## config.mk

```make
export PLATFORM = ihp-sg13g2
export DESIGN_NAME = multicycle_ctrl
export DESIGN_NICKNAME = d
export VERILOG_FILES = /design/src/rtl/multicycle_ctrl.sv
export SDC_FILE = /design/constraint.sdc
export NUM_CORES = 1
export LEC_CHECK = 0
export ABC_AREA = 1
export ABC_CLOCK_PERIOD_IN_PS = 1000
export BUFFER_PORTS_ARGS = -buffer_cell sg13g2_buf_4
export CAP_MARGIN = 10
export CORE_AREA = 30 30 93 96
export CTS_BUF_LIST = sg13g2_buf_4 sg13g2_buf_8
export DETAILED_ROUTE_END_ITERATION = 12
export DIE_AREA = 0 0 123 126
export PLACE_DENSITY = 0.53
export SYNTH_ARGS = -nofsm -noshare
export SYNTH_HDL_FRONTEND = slang
export SYNTH_SLANG_ARGS = --single-unit
```

## constraint.sdc

```tcl
create_clock -name clk -period 1 [get_ports clk]
set_input_delay 0.05 -clock clk [delete_from_list [all_inputs] [get_ports clk]]
set_output_delay 0.05 -clock clk [all_outputs]
set_load 0.02 [all_outputs]
```

## src/rtl/multicycle_ctrl.sv

```systemverilog
// Main control FSM for the multicycle RV32I core: sequences the shared datapath
// over several cycles per instruction, with a memory-ready handshake on every access.
module multicycle_ctrl (
  input  logic       clk,
  input  logic       reset,
  input  logic [6:0] op,
  input  logic       Zero,
  input  logic       MemReady,
  output logic       PCWrite,
  output logic       AdrSrc,
  output logic       MemWrite,
  output logic       IRWrite,
  output logic [1:0] ResultSrc,
  output logic [1:0] ALUSrcA,
  output logic [1:0] ALUSrcB,
  output logic [1:0] ALUOp,
  output logic [1:0] ImmSrc,
  output logic       RegWrite,
  output logic       InstrDone,
  output logic       IllegalOp
);

  localparam logic [6:0] OP_LW   = 7'b0000011;
  localparam logic [6:0] OP_SW   = 7'b0100011;
  localparam logic [6:0] OP_R    = 7'b0110011;
  localparam logic [6:0] OP_I    = 7'b0010011;
  localparam logic [6:0] OP_BEQ  = 7'b1100011;
  localparam logic [6:0] OP_JAL  = 7'b1101111;
  localparam logic [6:0] OP_JALR = 7'b1100111;

  typedef enum logic [3:0] {
    FETCH, DECODE, MEMADR, MEMREAD, MEMWB, MEMWRITE,
    EXECR, EXECI, ALUWB, BEQ, JAL, JALR1, JALR2
  } state_t;

  state_t state;
  state_t cur;
  logic   pc_update, branch, ir_write, mem_write, reg_write, done, illegal;

  always_ff @(posedge clk) begin
    if (reset) begin
      state <= FETCH;
    end else begin
      case (state)
        FETCH:    if (MemReady) state <= DECODE;
        DECODE: begin
          case (op)
            OP_LW, OP_SW: state <= MEMADR;
            OP_R:         state <= EXECR;
            OP_I:         state <= EXECI;
            OP_BEQ:       state <= BEQ;
            OP_JAL:       state <= JAL;
            OP_JALR:      state <= JALR1;
            default:      state <= FETCH;
          endcase
        end
        MEMADR:   state <= (op == OP_LW) ? MEMREAD : MEMWRITE;
        MEMREAD:  if (MemReady) state <= MEMWB;
        MEMWB:    state <= FETCH;
        MEMWRITE: if (MemReady) state <= FETCH;
        EXECR:    state <= ALUWB;
        EXECI:    state <= ALUWB;
        ALUWB:    state <= FETCH;
        BEQ:      state <= FETCH;
        JAL:      state <= ALUWB;
        JALR1:    state <= JALR2;
        JALR2:    state <= ALUWB;
        default:  state <= FETCH;
      endcase
    end
  end

  always_comb begin
    case (op)
      OP_SW:   ImmSrc = 2'b01;
      OP_BEQ:  ImmSrc = 2'b10;
      OP_JAL:  ImmSrc = 2'b11;
      default: ImmSrc = 2'b00;
    endcase
  end

  // While reset is held the decode behaves as FETCH, and every strobe is masked below.
  always_comb begin
    cur       = reset ? FETCH : state;
    pc_update = 1'b0;
    branch    = 1'b0;
    ir_write  = 1'b0;
    mem_write = 1'b0;
    reg_write = 1'b0;
    done      = 1'b0;
    illegal   = 1'b0;
    AdrSrc    = 1'b0;
    ResultSrc = 2'b00;
    ALUSrcA   = 2'b00;
    ALUSrcB   = 2'b00;
    ALUOp     = 2'b00;
    case (cur)
      FETCH: begin
        ir_write  = MemReady;
        pc_update = MemReady;
        ALUSrcB   = 2'b10;
        ResultSrc = 2'b10;
      end
      DECODE: begin
        ALUSrcA = 2'b01;
        ALUSrcB = 2'b01;
        if (!(op inside {OP_LW, OP_SW, OP_R, OP_I, OP_BEQ, OP_JAL, OP_JALR})) begin
          illegal = 1'b1;
          done    = 1'b1;
        end
      end
      MEMADR, JALR1: begin
        ALUSrcA = 2'b10;
        ALUSrcB = 2'b01;
      end
      MEMREAD: AdrSrc = 1'b1;
      MEMWB: begin
        ResultSrc = 2'b01;
        reg_write = 1'b1;
        done      = 1'b1;
      end
      MEMWRITE: begin
        AdrSrc    = 1'b1;
        mem_write = 1'b1;
        done      = MemReady;
      end
      EXECR: begin
        ALUSrcA = 2'b10;
        ALUOp   = 2'b10;
      end
      EXECI: begin
        ALUSrcA = 2'b10;
        ALUSrcB = 2'b01;
        ALUOp   = 2'b10;
      end
      ALUWB: begin
        reg_write = 1'b1;
        done      = 1'b1;
      end
      BEQ: begin
        ALUSrcA = 2'b10;
        ALUOp   = 2'b01;
        branch  = 1'b1;
        done    = 1'b1;
      end
      JAL, JALR2: begin
        ALUSrcA   = 2'b01;
        ALUSrcB   = 2'b10;
        pc_update = 1'b1;
      end
      default: ;
    endcase
    PCWrite   = !reset && (pc_update || (branch && Zero));
    IRWrite   = !reset && ir_write;
    MemWrite  = !reset && mem_write;
    RegWrite  = !reset && reg_write;
    InstrDone = !reset && done;
    IllegalOp = !reset && illegal;
  end

endmodule

```

Word level (Yosys, flattened, before mapping)
Index checks and enable logic that the tools add are counted.
Widths: inputs -> output; s select.
{"block": "classes", "n_addsub": 0, "n_mul": 0, "n_div": 0, "order_cmp": 0, "n_eq_ne": 31, "shifts": 0, "n_mux": 21, "n_bitwise": 0, "reduce_logical": 24}
{"cell": "$eq 4x4->1 const B", "count": 8}
{"cell": "$eq 4x3->1 const B", "count": 7}
{"cell": "$pmux 4 s7", "count": 1}
{"cell": "$pmux 4 s6", "count": 1}
{"cell": "$eq 7x7->1 const B", "count": 3}
{"cell": "$eq 4x2->1 const B", "count": 4}
{"cell": "$mux 4", "count": 4}
{"cell": "$pmux 2 s2", "count": 4}
{"cell": "$eq 7x6->1 const B", "count": 2}
{"cell": "$reduce_or 2->1", "count": 5}
{"cell": "$reduce_or 3->1", "count": 3}
{"cell": "$eq 4x1->1 const B", "count": 2}
{"cell": "$logic_not 4->1", "count": 2}
{"cell": "$reduce_or 4->1", "count": 2}
{"cell": "$eq 7x2->1 const B", "count": 1}
{"cell": "$eq 7x5->1 const B", "count": 1}
{"cell": "$logic_and 1x1->1", "count": 7}
{"cell": "$mux 1", "count": 7}
{"cell": "$reduce_bool 7->1", "count": 1}
{"cell": "$ne 2x2->1 const B", "count": 3}
{"cell": "$pmux 2 s3", "count": 1}
{"cell": "$reduce_or 5->1", "count": 1}
{"cell": "$mux 3", "count": 1}
{"cell": "$pmux 1 s3", "count": 1}
{"cell": "other kinds (4)", "count": 4}
{"block": "totals", "register_bits": 4, "latchBits": 0, "ramBits": 0, "romBits": 0, "inputBits": 11, "out_inout_bits": 17, "n_memories": 0}

Logic depth before layout (Yosys ltp)
Gate-level depths: netlist of the first run.
{"block": "logic_depth", "ltp_word": 6, "ltp_mapped": 9, "mapped_depth_nobuf": 9}

Worst setup path after synthesis of the first run
OpenSTA, ideal clock, no wires.
{"block": "synth_timing", "path_kind": "register to output", "startpoint": "register state[0]", "endpoint": "output InstrDone", "arrival_time_ns": 0.897, "t_required_ns": 0.950, "slack_ns": 0.053, "path_stages_with_launch": 7, "path_cell_list": "dfrbpq_1 -> buf_16 -> nor2_1 -> inv_1 -> nor3_1 -> nor3_1 -> nand2_1"}
{"block": "synth_between", "elab_chain_cells": 5, "elab_cells_between_ends": 9, "cone_classes": "eq/ne: 5; mux: 2; reduce/logical: 2"}
{"element": "start, declared", "line": "36", "text": "state_t state;"}
{"element": "start signal, assigned", "line": "57", "text": "MEMADR: state <= (op == OP_LW) ? MEMREAD : MEMWRITE;"}
{"element": "$mux 4 *", "line": "84", "text": "cur = reset ? FETCH : state;"}
{"element": "$eq 4x4->1 / $eq 4x3->1 (equally long branches)", "line": "97", "text": "case (cur)"}
{"element": "$reduce_or 3->1 (no source line)"}
{"element": "$pmux 1 s3 *", "line": "97"}
{"element": "$logic_and 1x1->1 *", "line": "157", "text": "InstrDone = !reset && done;"}
{"element": "end, declared", "line": "19", "text": "output logic InstrDone,"}
Every way passes the cells marked *; elsewhere a longest branch is shown, timed or not.

Worst setup path in the final report of the first run
{"block": "layout_timing", "startpoint": "register state[0]", "endpoint": "output ALUSrcA[0]"}
{"block": "layout_between", "elab_chain_cells": 4, "elab_cells_between_ends": 12, "cone_classes": "eq/ne: 8; mux: 2; reduce/logical: 2"}
{"element": "$mux 4 *", "line": "84"}
{"element": "$eq 4x4->1, or another cell as far along", "line": "97"}
{"element": "$reduce_or 5->1 (no source line) / $reduce_or 3->1 (equally long branches)"}
{"element": "$pmux 2 s2 *", "line": "97"}
{"element": "end, declared", "line": "14", "text": "output logic [1:0] ALUSrcA,"}
Marks and branches as above.

==> results of run 1 <==
synth_stat cells:
library cell / n
nand2_1: 23
inv_1: 17
a21oi_1: 9
nor2_1: 9
nor3_1: 7
nand3_1: 5
dfrbpq_1: 4
nand2b_1: 4
nor2_2: 4
o21ai_1: 4
nand2_2: 3
a22oi_1: 2
buf_16: 2
nand4_1: 2
nor2b_1: 2
a21oi_2: 1
buf_4: 1
inv_2: 1
inv_8: 1
nor2b_2: 1
nor4_1: 1
tiehi: 1
xnor2_1: 1
cell usage in the layout (no fill, tap or decap):
cell type / Yosys / routed
a22oi_1: 2 / 2
inv_1: 17 / 13
nor3_2: 0 / 5
buf_8: 0 / 6
dfrbpq_2: 0 / 4
nor2_1: 9 / 6
nor2_2: 4 / 7
nand2b_1: 4 / 4
buf_4: 1 / 25
xnor2_1: 1 / 1
nand3_1: 5 / 5
buf_2: 0 / 6
buf_1: 0 / 26
nor4_1: 1 / 1
tiehi: 1 / 4
nand2_2: 3 / 6
a21oi_2: 1 / 2
a21oi_1: 9 / 8
inv_2: 1 / 5
nand4_1: 2 / 2
nor2b_1: 2 / 1
nor3_1: 7 / 2
nor2b_2: 1 / 2
o21ai_1: 4 / 4
inv_8: 1 / 1
nand2_1: 23 / 20
layer usage:
layer | global-route usage [%] | wire length (microns)
Metal2 | 6.72 | 2020
Metal3 | 4.89 | 1530
Metal4 | 0 | 59
Metal5 | 0 | 0
report_power, final:
part / switching, W / internal, W
Sequential: 0.0000124 / 0.000234
Combinational: 0.000162 / 0.000160
Clock: 0.0000452 / 0.000109
Total: 0.000219 / 0.000503
cells by family (layout without fill, tap and decap cells):
logic type | after synthesis | after routing | share of synthesized area (%)
AO/OA/AOI/OAI | 16 | 16 | 13.9
XOR/XNOR | 1 | 1 | 1.31
buffers and inverters | 22 | 82 | 20.1
flip-flops | 4 | 4 | 17.6
other | 1 | 4 | 0.653
AND/OR/NAND/NOR | 61 | 61 | 46.5
timing repair:
item	4_1_cts	5_1_grt
resized for setup	13	20
endpoints found under the setup margin	10	10
setup buffers	9	18
pin swaps	4	7
gates cloned	0	0
worst min-delay path, stage by stage:
cell     delay (ps)
buf_4            70
a21oi_2          40
nand2_1          40
a21oi_1          50
through the flow:
step / hold slack [ps] / instance area [sq um] / setup TNS (ps) / utilization [%] / instances
after floorplan: 186 / 1130 / 0 / - / 108
after global placement: 286 / 1470 / 0 / 36.7 / 139
after detailed placement: 286 / 1470 / 0 / 36.7 / 139
after CTS: 124 / 1640 / -20.7 / 40.8 / 151
after global routing: 134 / 1860 / -662 / 46.3 / 168
final: 127 / 1860 / -75.7 / 46.3 / 168
path summary, 6_finish.rpt:
check                              start          to  slack [ps]  cells past startpoint
worst min-delay path            MemReady    state[1]         130                      4
worst min register to register  state[1]    state[1]         370                      2
worst max-delay path            state[0]  ALUSrcA[0]         -30                      8
worst max register to register  state[0]    state[2]          30                      9
layout make-up:
cell class	instances	area (sq um)
tie	4	29.0
timing repair buffer	60	704
inverter	19	125
clock buffer	3	43.5
multi-input combinational	78	753
fill	263	2150
sequential	4	203
==> flow_summary.json, run 1 <==
{
  "clk_pin_slew_ps": 30,
  "drive_above_1_share_pct": 41.1,
  "yosys-top-cells-area": "dfrbpq_1 18%, nand2_1 15%, inv_1 8.3%",
  "dieHeight_microns": 126,
  "port_buffers": 27,
  "avgSynthCellArea_sq_um": 10.6,
  "setup_ws_ps": -28.4,
  "postCtsHoldBufs": 0,
  "finalClockSkew_ps": 1.09,
  "vias": 866,
  "fmax_ghz": 0.972,
  "synth_cell_types": 23,
  "viasPerCell": 5.15,
  "vdd_drop_max_uv": 3410,
  "die-area_sq_um": 15500,
  "total_power_w": 0.000722,
  "hold_viol": 0,
  "synth_top_area_cell": "dfrbpq_1",
  "crit_family": "buffers and inverters",
  "cp_max_fo": 5,
  "die_w_microns": 123,
  "endpoint_kind": "primary output",
  "setup_viol": 5,
  "ant_nets": 0,
  "grt_pass1_wl_microns": 4950,
  "area_growth_pct": 67.0,
  "num_antenna_cells": 0,
  "drtIter0Drc": 23,
  "hpwl_microns": 2690,
  "overflow": 0,
  "path_class": "flip-flop to primary output",
  "period_share_pct": 103,
  "cap_viol_max_count": 0,
  "h-tree-depth": 1,
  "drv_fanout": 0,
  "cp_cell_sequence": "buf_1, nor2_2, inv_2, nand2_2, nand3_1, buf_4, nand2b_1, buf_8",
  "track_usage_pct": 2.85,
  "clk_latency_ps": 160,
  "yosysSeqAreaShare_pct": 17.6,
  "clock-root-buffer": "buf_4",
  "clockBufferDepth": 2,
  "period_minus_slack_ps": 1030,
  "grt_setup_unrepaired": "true",
  "top_register": "state",
  "pin_count": 28,
  "gp_congestion": 0.513,
  "worstPathRequired_ps": 950,
  "slew_violations": 0,
  "wl_per_cell_microns": 21.5,
  "violations": "negative setup slack",
  "syn_inst": 105,
  "cts_tree": "done",
  "largest_reg_flops": 4,
  "status": "finished with violations",
  "p_leak_nw": 147,
  "reg.largest.list": "state x4",
  "yosys_warnings": 1,
  "tightest_slew_ps": 156,
  "numCtsBuffers": 3,
  "arrival_ps": 980,
  "drc": 0,
  "path_buf_inv": 4,
  "grt_max_degree": 9,
  "yosys_register_bits": 4,
  "min_path_type": "input port to flip-flop",
  "yosysTopAreaCellShare_pct": 17.6,
  "relSlewSlack_pct": 93.8,
  "syn_area_sq_um": 1110,
  "start_kind": "flip-flop",
  "grt_pass1_vias": 839,
  "rows": 17,
  "cts.sinks": 4,
  "core_sq_um": 4010,
  "cpPeakStageDelay_ps": 220,
  "fin_nets": 181,
  "slowest_stage": "dfrbpq_2",
  "drt-total-wl_microns": 3610,
  "powerDensity_nw_per_um2": 389,
  "antenna_found_initial": 0,
  "nWellTaps": 0,
  "dr.pass1.iters": 4,
  "place_ws_ps": 45.2,
  "start_util_pct": 27.7
}
Power figures use the tool's default switching activity.
==> run 2: changes to the inputs <==
Settings changed: RECOVER_POWER set to 50.
==> run 2 against run 1 <==
Net effect: combinational power decreased by 1%; fmax unchanged; highest routed layer unchanged; sequential share of layout area increased by 0.13 points; sequential cell count unchanged; via count unchanged; register-to-register slack about the same; the flow still finishes with violations (negative setup slack); die area unchanged.
==> flow_summary.json, run 2 (same netlist as run 1, synthesis figures left out) <==
{
  "status": "finished with violations",
  "violations": "negative setup slack",
  "cap_viol_max_count": 0,
  "period_minus_slack_ps": 1030,
  "clk_latency_ps": 160,
  "ant_nets": 0,
  "vdd_drop_max_uv": 3410,
  "drtIter0Drc": 33,
  "wl_metal4_microns": 60,
  "fin_nets": 181,
  "cts.sinks": 4,
  "rows": 17,
  "die_w_microns": 123,
  "drive_above_1_share_pct": 39.3,
  "h-tree-depth": 1,
  "finalSetupTns_ps": -75.8,
  "fillCellCount": 264,
  "grt_pass1_wl_microns": 4950,
  "hold_start": "MemReady",
  "port_buffers": 27,
  "hold_viol": 0,
  "hpwl_microns": 2690,
  "numCtsBuffers": 3,
  "core_sq_um": 4010,
  "reg2regPathDepth": 9,
  "drc": 0,
  "worstPathRequired_ps": 950,
  "relSlewSlack_pct": 93.8,
  "dr.pass1.iters": 4,
  "fin_hold_ws_ps": 127,
  "wl_per_cell_microns": 21.5,
  "gr-usage-metal2_pct": 6.72,
  "route.metal3.wl_microns": 1540,
  "dieHeight_microns": 126,
  "wl_metal2_microns": 2020,
  "r2r-start": "state[0]",
  "p_leak_nw": 148,
  "hold_path_end": "state[1]",
  "grt_pass1_vias": 839,
  "clk_pin_slew_ps": 30,
  "endpoint_kind": "primary output",
  "metal4_usage_pct": 0,
  "drt-total-wl_microns": 3610,
  "grt_setup_unrepaired": "true",
  "gp_congestion": 0.513,
  "arrival_ps": 980,
  "drv_fanout": 0,
  "nWellTaps": 0,
  "mostFrequentLayoutCell": "buf_1",
  "metal3_usage_pct": 4.89,
  "fmax_ghz": 0.972,
  "slew_violations": 0,
  "period_share_pct": 103,
  "powerDensity_nw_per_um2": 391,
  "top_usage_layer": "Metal2",
  "num_antenna_cells": 0,
  "tightest_slew_ps": 156,
  "dpl_cell_area_sq_um": 1470,
  "clockBufferDepth": 2,
  "start_kind": "flip-flop",
  "track_usage_pct": 2.85,
  "cts_tree": "done",
  "grt_max_degree": 9,
  "pin_count": 28,
  "path_class": "flip-flop to primary output",
  "antenna_found_initial": 0,
  "worstReg2RegEnd": "state[2]",
  "design_area_sq_um": 1840,
  "mostFrequentLayoutCells": "29 x buf_1, 22 x buf_4, 20 x nand2_1",
  "worst-r2r-setup-slack_ps": 30,
  "die-area_sq_um": 15500,
  "finalClockSkew_ps": 1.09,
  "top_register": "state",
  "viasPerCell": 5.15,
  "setup_ws_ps": -28.4,
  "cp_max_fo": 5,
  "vias": 866,
  "start_util_pct": 27.7,
  "min_path_type": "input port to flip-flop",
  "final_util_pct": 45.8,
  "min_path_cells": 4,
  "largest_reg_flops": 4,
  "overflow": 0,
  "reg.largest.list": "state x4",
  "area_growth_pct": 65.1,
  "setup_viol": 5,
  "clock-root-buffer": "buf_4"
}
-- run 2: cell types whose count changed in the layout (fill, tap and decap cells not counted) --
cell | previous run | this run
buf_1 | 26 | 29
buf_4 | 25 | 22
-- run 2: through the flow --
step           power (W)  cells  setup WS, ps
4_1_cts         0.000674    151         -9.98
2_1_floorplan   0.000405    108          53.2
3_3_place_gp    0.000483    139          60.1
6_report        0.000718    168         -28.4
5_1_grt         0.000760    168         -81.8
3_5_place_dp    0.000483    139          45.2
-- run 2: metal layers --
metal	part of all wire, %	vias to the layer above
Metal5	0	-
Metal4	1.7	0
Metal3	43	19
Metal2	56	391
Metal1	-	456
-- run 2: area by class of cell --
class                   instances  area, sq um  share of cell area [%]
multi-input cells              78          753                    41.0
clock buffers                   3         43.5                    2.37
tie cells                       4         29.0                    1.58
inverters                      19          125                    6.82
flip-flops and latches          4          203                    11.1
repair buffers                 60          682                    37.2
-- run 2: how the worst max path moves through the flow --
stage,from,end,slack [ps],depth (start not counted)
floorplan,state[0],InstrDone,50,6
global placement,state[0],InstrDone,60,6
detailed placement,state[0],InstrDone,50,7
CTS,state[3],InstrDone,-10,6
global route,state[3],IllegalOp,-80,6
finish,state[0],ALUSrcA[0],-30,8
-- run 2: report_power, final --
group	total [W]	internal (W)	switching [W]
logic	0.000317	0.000156	0.000161
registers	0.000247	0.000234	0.0000124
clock network	0.000154	0.000109	0.0000452
-- run 2: timing repair --
action,4_1_cts,5_1_grt
resized for setup,13,20
hold buffers,0,0
pin swaps,4,7
endpoints found under the setup margin,10,10
setup buffers,9,18
-- run 2: critical path: stages, from the launching register on --
cell and delay [ps]:
dfrbpq_2 220, buf_1 90, nor2_2 70, inv_2 60, nand2_2 30, nand3_1 100
buf_4 110, nand2b_1 60, buf_8 80
==> run 3: changes to the inputs <==
Settings changed: ABC_AREA 1 to 0, PLACE_DENSITY 0.53 to not set, PLACE_DENSITY_LB_ADDON set to 0.3.
==> run 3 against run 2 <==
Net effect: the run still ends with negative setup slack unresolved; sequential share of layout area down 0.44 points; non-clock buffer count down 2; via count up 8.1%; global-route usage up 0.52 points.
==> flow_summary.json, run 3 <==
{
  "status": "finished with violations",
  "violations": "negative setup slack",
  "worstPathRequired_ps": 950,
  "min_path_type": "input port to flip-flop",
  "clock-root-buffer": "buf_4",
  "die_w_microns": 123,
  "rows": 17,
  "top_register": "state",
  "cts.sinks": 4,
  "clockBufferDepth": 2,
  "vdd_drop_max_uv": 1670,
  "drt-total-wl_microns": 3890,
  "cap_viol_max_count": 0,
  "grt_pass1_wl_microns": 5880,
  "synth_cell_types": 26,
  "ant_nets": 0,
  "total_power_w": 0.000650,
  "die-area_sq_um": 15500,
  "overflow": 0,
  "clkPwrFrac_pct": 24.1,
  "setup_viol": 7,
  "intPower_w": 0.000467,
  "gp_congestion": 0.526,
  "yosysSeqAreaShare_pct": 16.9,
  "switching_share_pct": 28.1,
  "grt_max_degree": 9,
  "p_leak_nw": 142,
  "postCtsHoldBufs": 0,
  "p_comb_share_pct": 39.2,
  "synth_top_area_cell": "dfrbpq_1",
  "finalSetupTns_ps": -107,
  "viasPerCell": 5.60,
  "dr.pass1.iters": 4,
  "fin_nets": 180,
  "mostFrequentLayoutCell": "buf_4",
  "numCtsBuffers": 3,
  "syn_inst": 110,
  "final_util_pct": 47.7,
  "clk_pin_slew_ps": 30,
  "mostFrequentLayoutCells": "25 x buf_4, 24 x buf_1, 13 x o21ai_1",
  "synth_top_flop_cell": "dfrbpq_1",
  "drive_above_1_share_pct": 31.7,
  "drv_fanout": 0,
  "finalClockSkew_ps": 0.0468,
  "path_class": "flip-flop to primary output",
  "largest_reg_flops": 4,
  "hold_viol": 0,
  "pin_count": 28,
  "start_kind": "flip-flop",
  "nWellTaps": 0,
  "powerDensity_nw_per_um2": 340,
  "reg.largest.list": "state x4",
  "synthTopCellsByCount": "13 x nor2_1, 13 x o21ai_1, 12 x a21oi_1",
  "vias": 936,
  "setup_ws_ps": -38.5,
  "core_sq_um": 4010,
  "yosysTopAreaCellShare_pct": 16.9,
  "dieHeight_microns": 126,
  "period_minus_slack_ps": 1040,
  "drc": 0,
  "yosys_register_bits": 4,
  "num_antenna_cells": 0,
  "relSlewSlack_pct": 90.2,
  "grt_pass1_vias": 939,
  "drtIter0Drc": 79,
  "start_util_pct": 28.9,
  "yosys-top-cells-area": "dfrbpq_1 17%, o21ai_1 10%, a21oi_1 9.4%",
  "h-tree-depth": 1,
  "avgSynthCellArea_sq_um": 10.5,
  "p_seq_share_pct": 36.8,
  "wl_per_cell_microns": 23.3,
  "fmax_ghz": 0.963,
  "yosys_warnings": 1,
  "tightest_slew_ps": 246,
  "cts_tree": "done",
  "cp_max_fo": 5,
  "area_growth_pct": 65.2,
  "p_sw_w": 0.000183,
  "hpwl_microns": 3010,
  "grt_setup_unrepaired": "true",
  "slew_violations": 0,
  "arrival_ps": 990,
  "track_usage_pct": 3.37,
  "period_share_pct": 104,
  "antenna_found_initial": 0,
  "syn_area_sq_um": 1160,
  "clk_latency_ps": 160,
  "endpoint_kind": "primary output",
  "port_buffers": 27
}
## run 3: repair_timing
item | CTS | global route
pin swaps | 4 | 5
hold endpoints to repair | 0 | 0
setup buffers | 9 | 7
resized for setup | 13 | 13
endpoints found under the setup margin | 9 | 13
## run 3: path summary, 6_finish.rpt
path	cells past startpoint	from	slack, ps	end
worst max-delay path	7	state[2]	-40	ALUSrcB[1]
worst max register to register	7	state[2]	-20	state[3]
worst min register to register	2	state[0]	440	state[3]
worst min-delay path	3	op[4]	130	state[2]
## run 3: layer usage
metal	routed length, microns	GRT usage [%]
Metal3	1710	5.63
Metal2	2080	8.16
Metal5	0	0
Metal4	98	0
## run 3: worst max-delay path, cell delays in order, from the launching register on
cell      delay, ps
dfrbpq_2        200
xnor2_1         100
buf_2           110
buf_8            90
nand2_2          30
o21ai_1          50
o21ai_1         110
buf_4           140
## run 3: logic make-up after synthesis
kind of cell	after synthesis	share of synthesized area, %
AOI/OAI and AO/OA	29	24.3
xor gates and xnor gates	2	2.51
buffers and inverters	12	7.37
DFF	4	16.9
muxes	1	1.57
other	1	0.627
and+or+nand+nor	61	46.7
## run 3: cell type report
type	count	area [sq um]
clock buffer	3	43.5
fill	263	2100
inverter	5	29.0
multi-input combinational	93	918
sequential	4	203
tie	4	29.0
timing repair buffer	58	689
## run 3: power by group through the flow
stage | clock [W] | sequential, W | combinational (W)
3_3_place_gp | 0 | 0.000237 | 0.000218
2_1_floorplan | 0 | 0.000231 | 0.000129
5_1_grt | 0.000170 | 0.000240 | 0.000277
6_report | 0.000157 | 0.000239 | 0.000255
3_5_place_dp | 0 | 0.000238 | 0.000220
4_1_cts | 0.000160 | 0.000240 | 0.000238
## run 3: per-stage QoR
| step | instance area, sq um | setup WS (ps) | instances | hold WS [ps] |
|---|---|---|---|---|
| after floorplan | 1190 | 40.1 | 113 | 200 |
| after global placement | 1640 | 62.3 | 149 | 298 |
| after detailed placement | 1640 | 11.2 | 149 | 293 |
| after CTS | 1810 | -27.0 | 161 | 127 |
| after global routing | 1910 | -110 | 167 | 150 |
| final | 1910 | -38.5 | 167 | 131 |
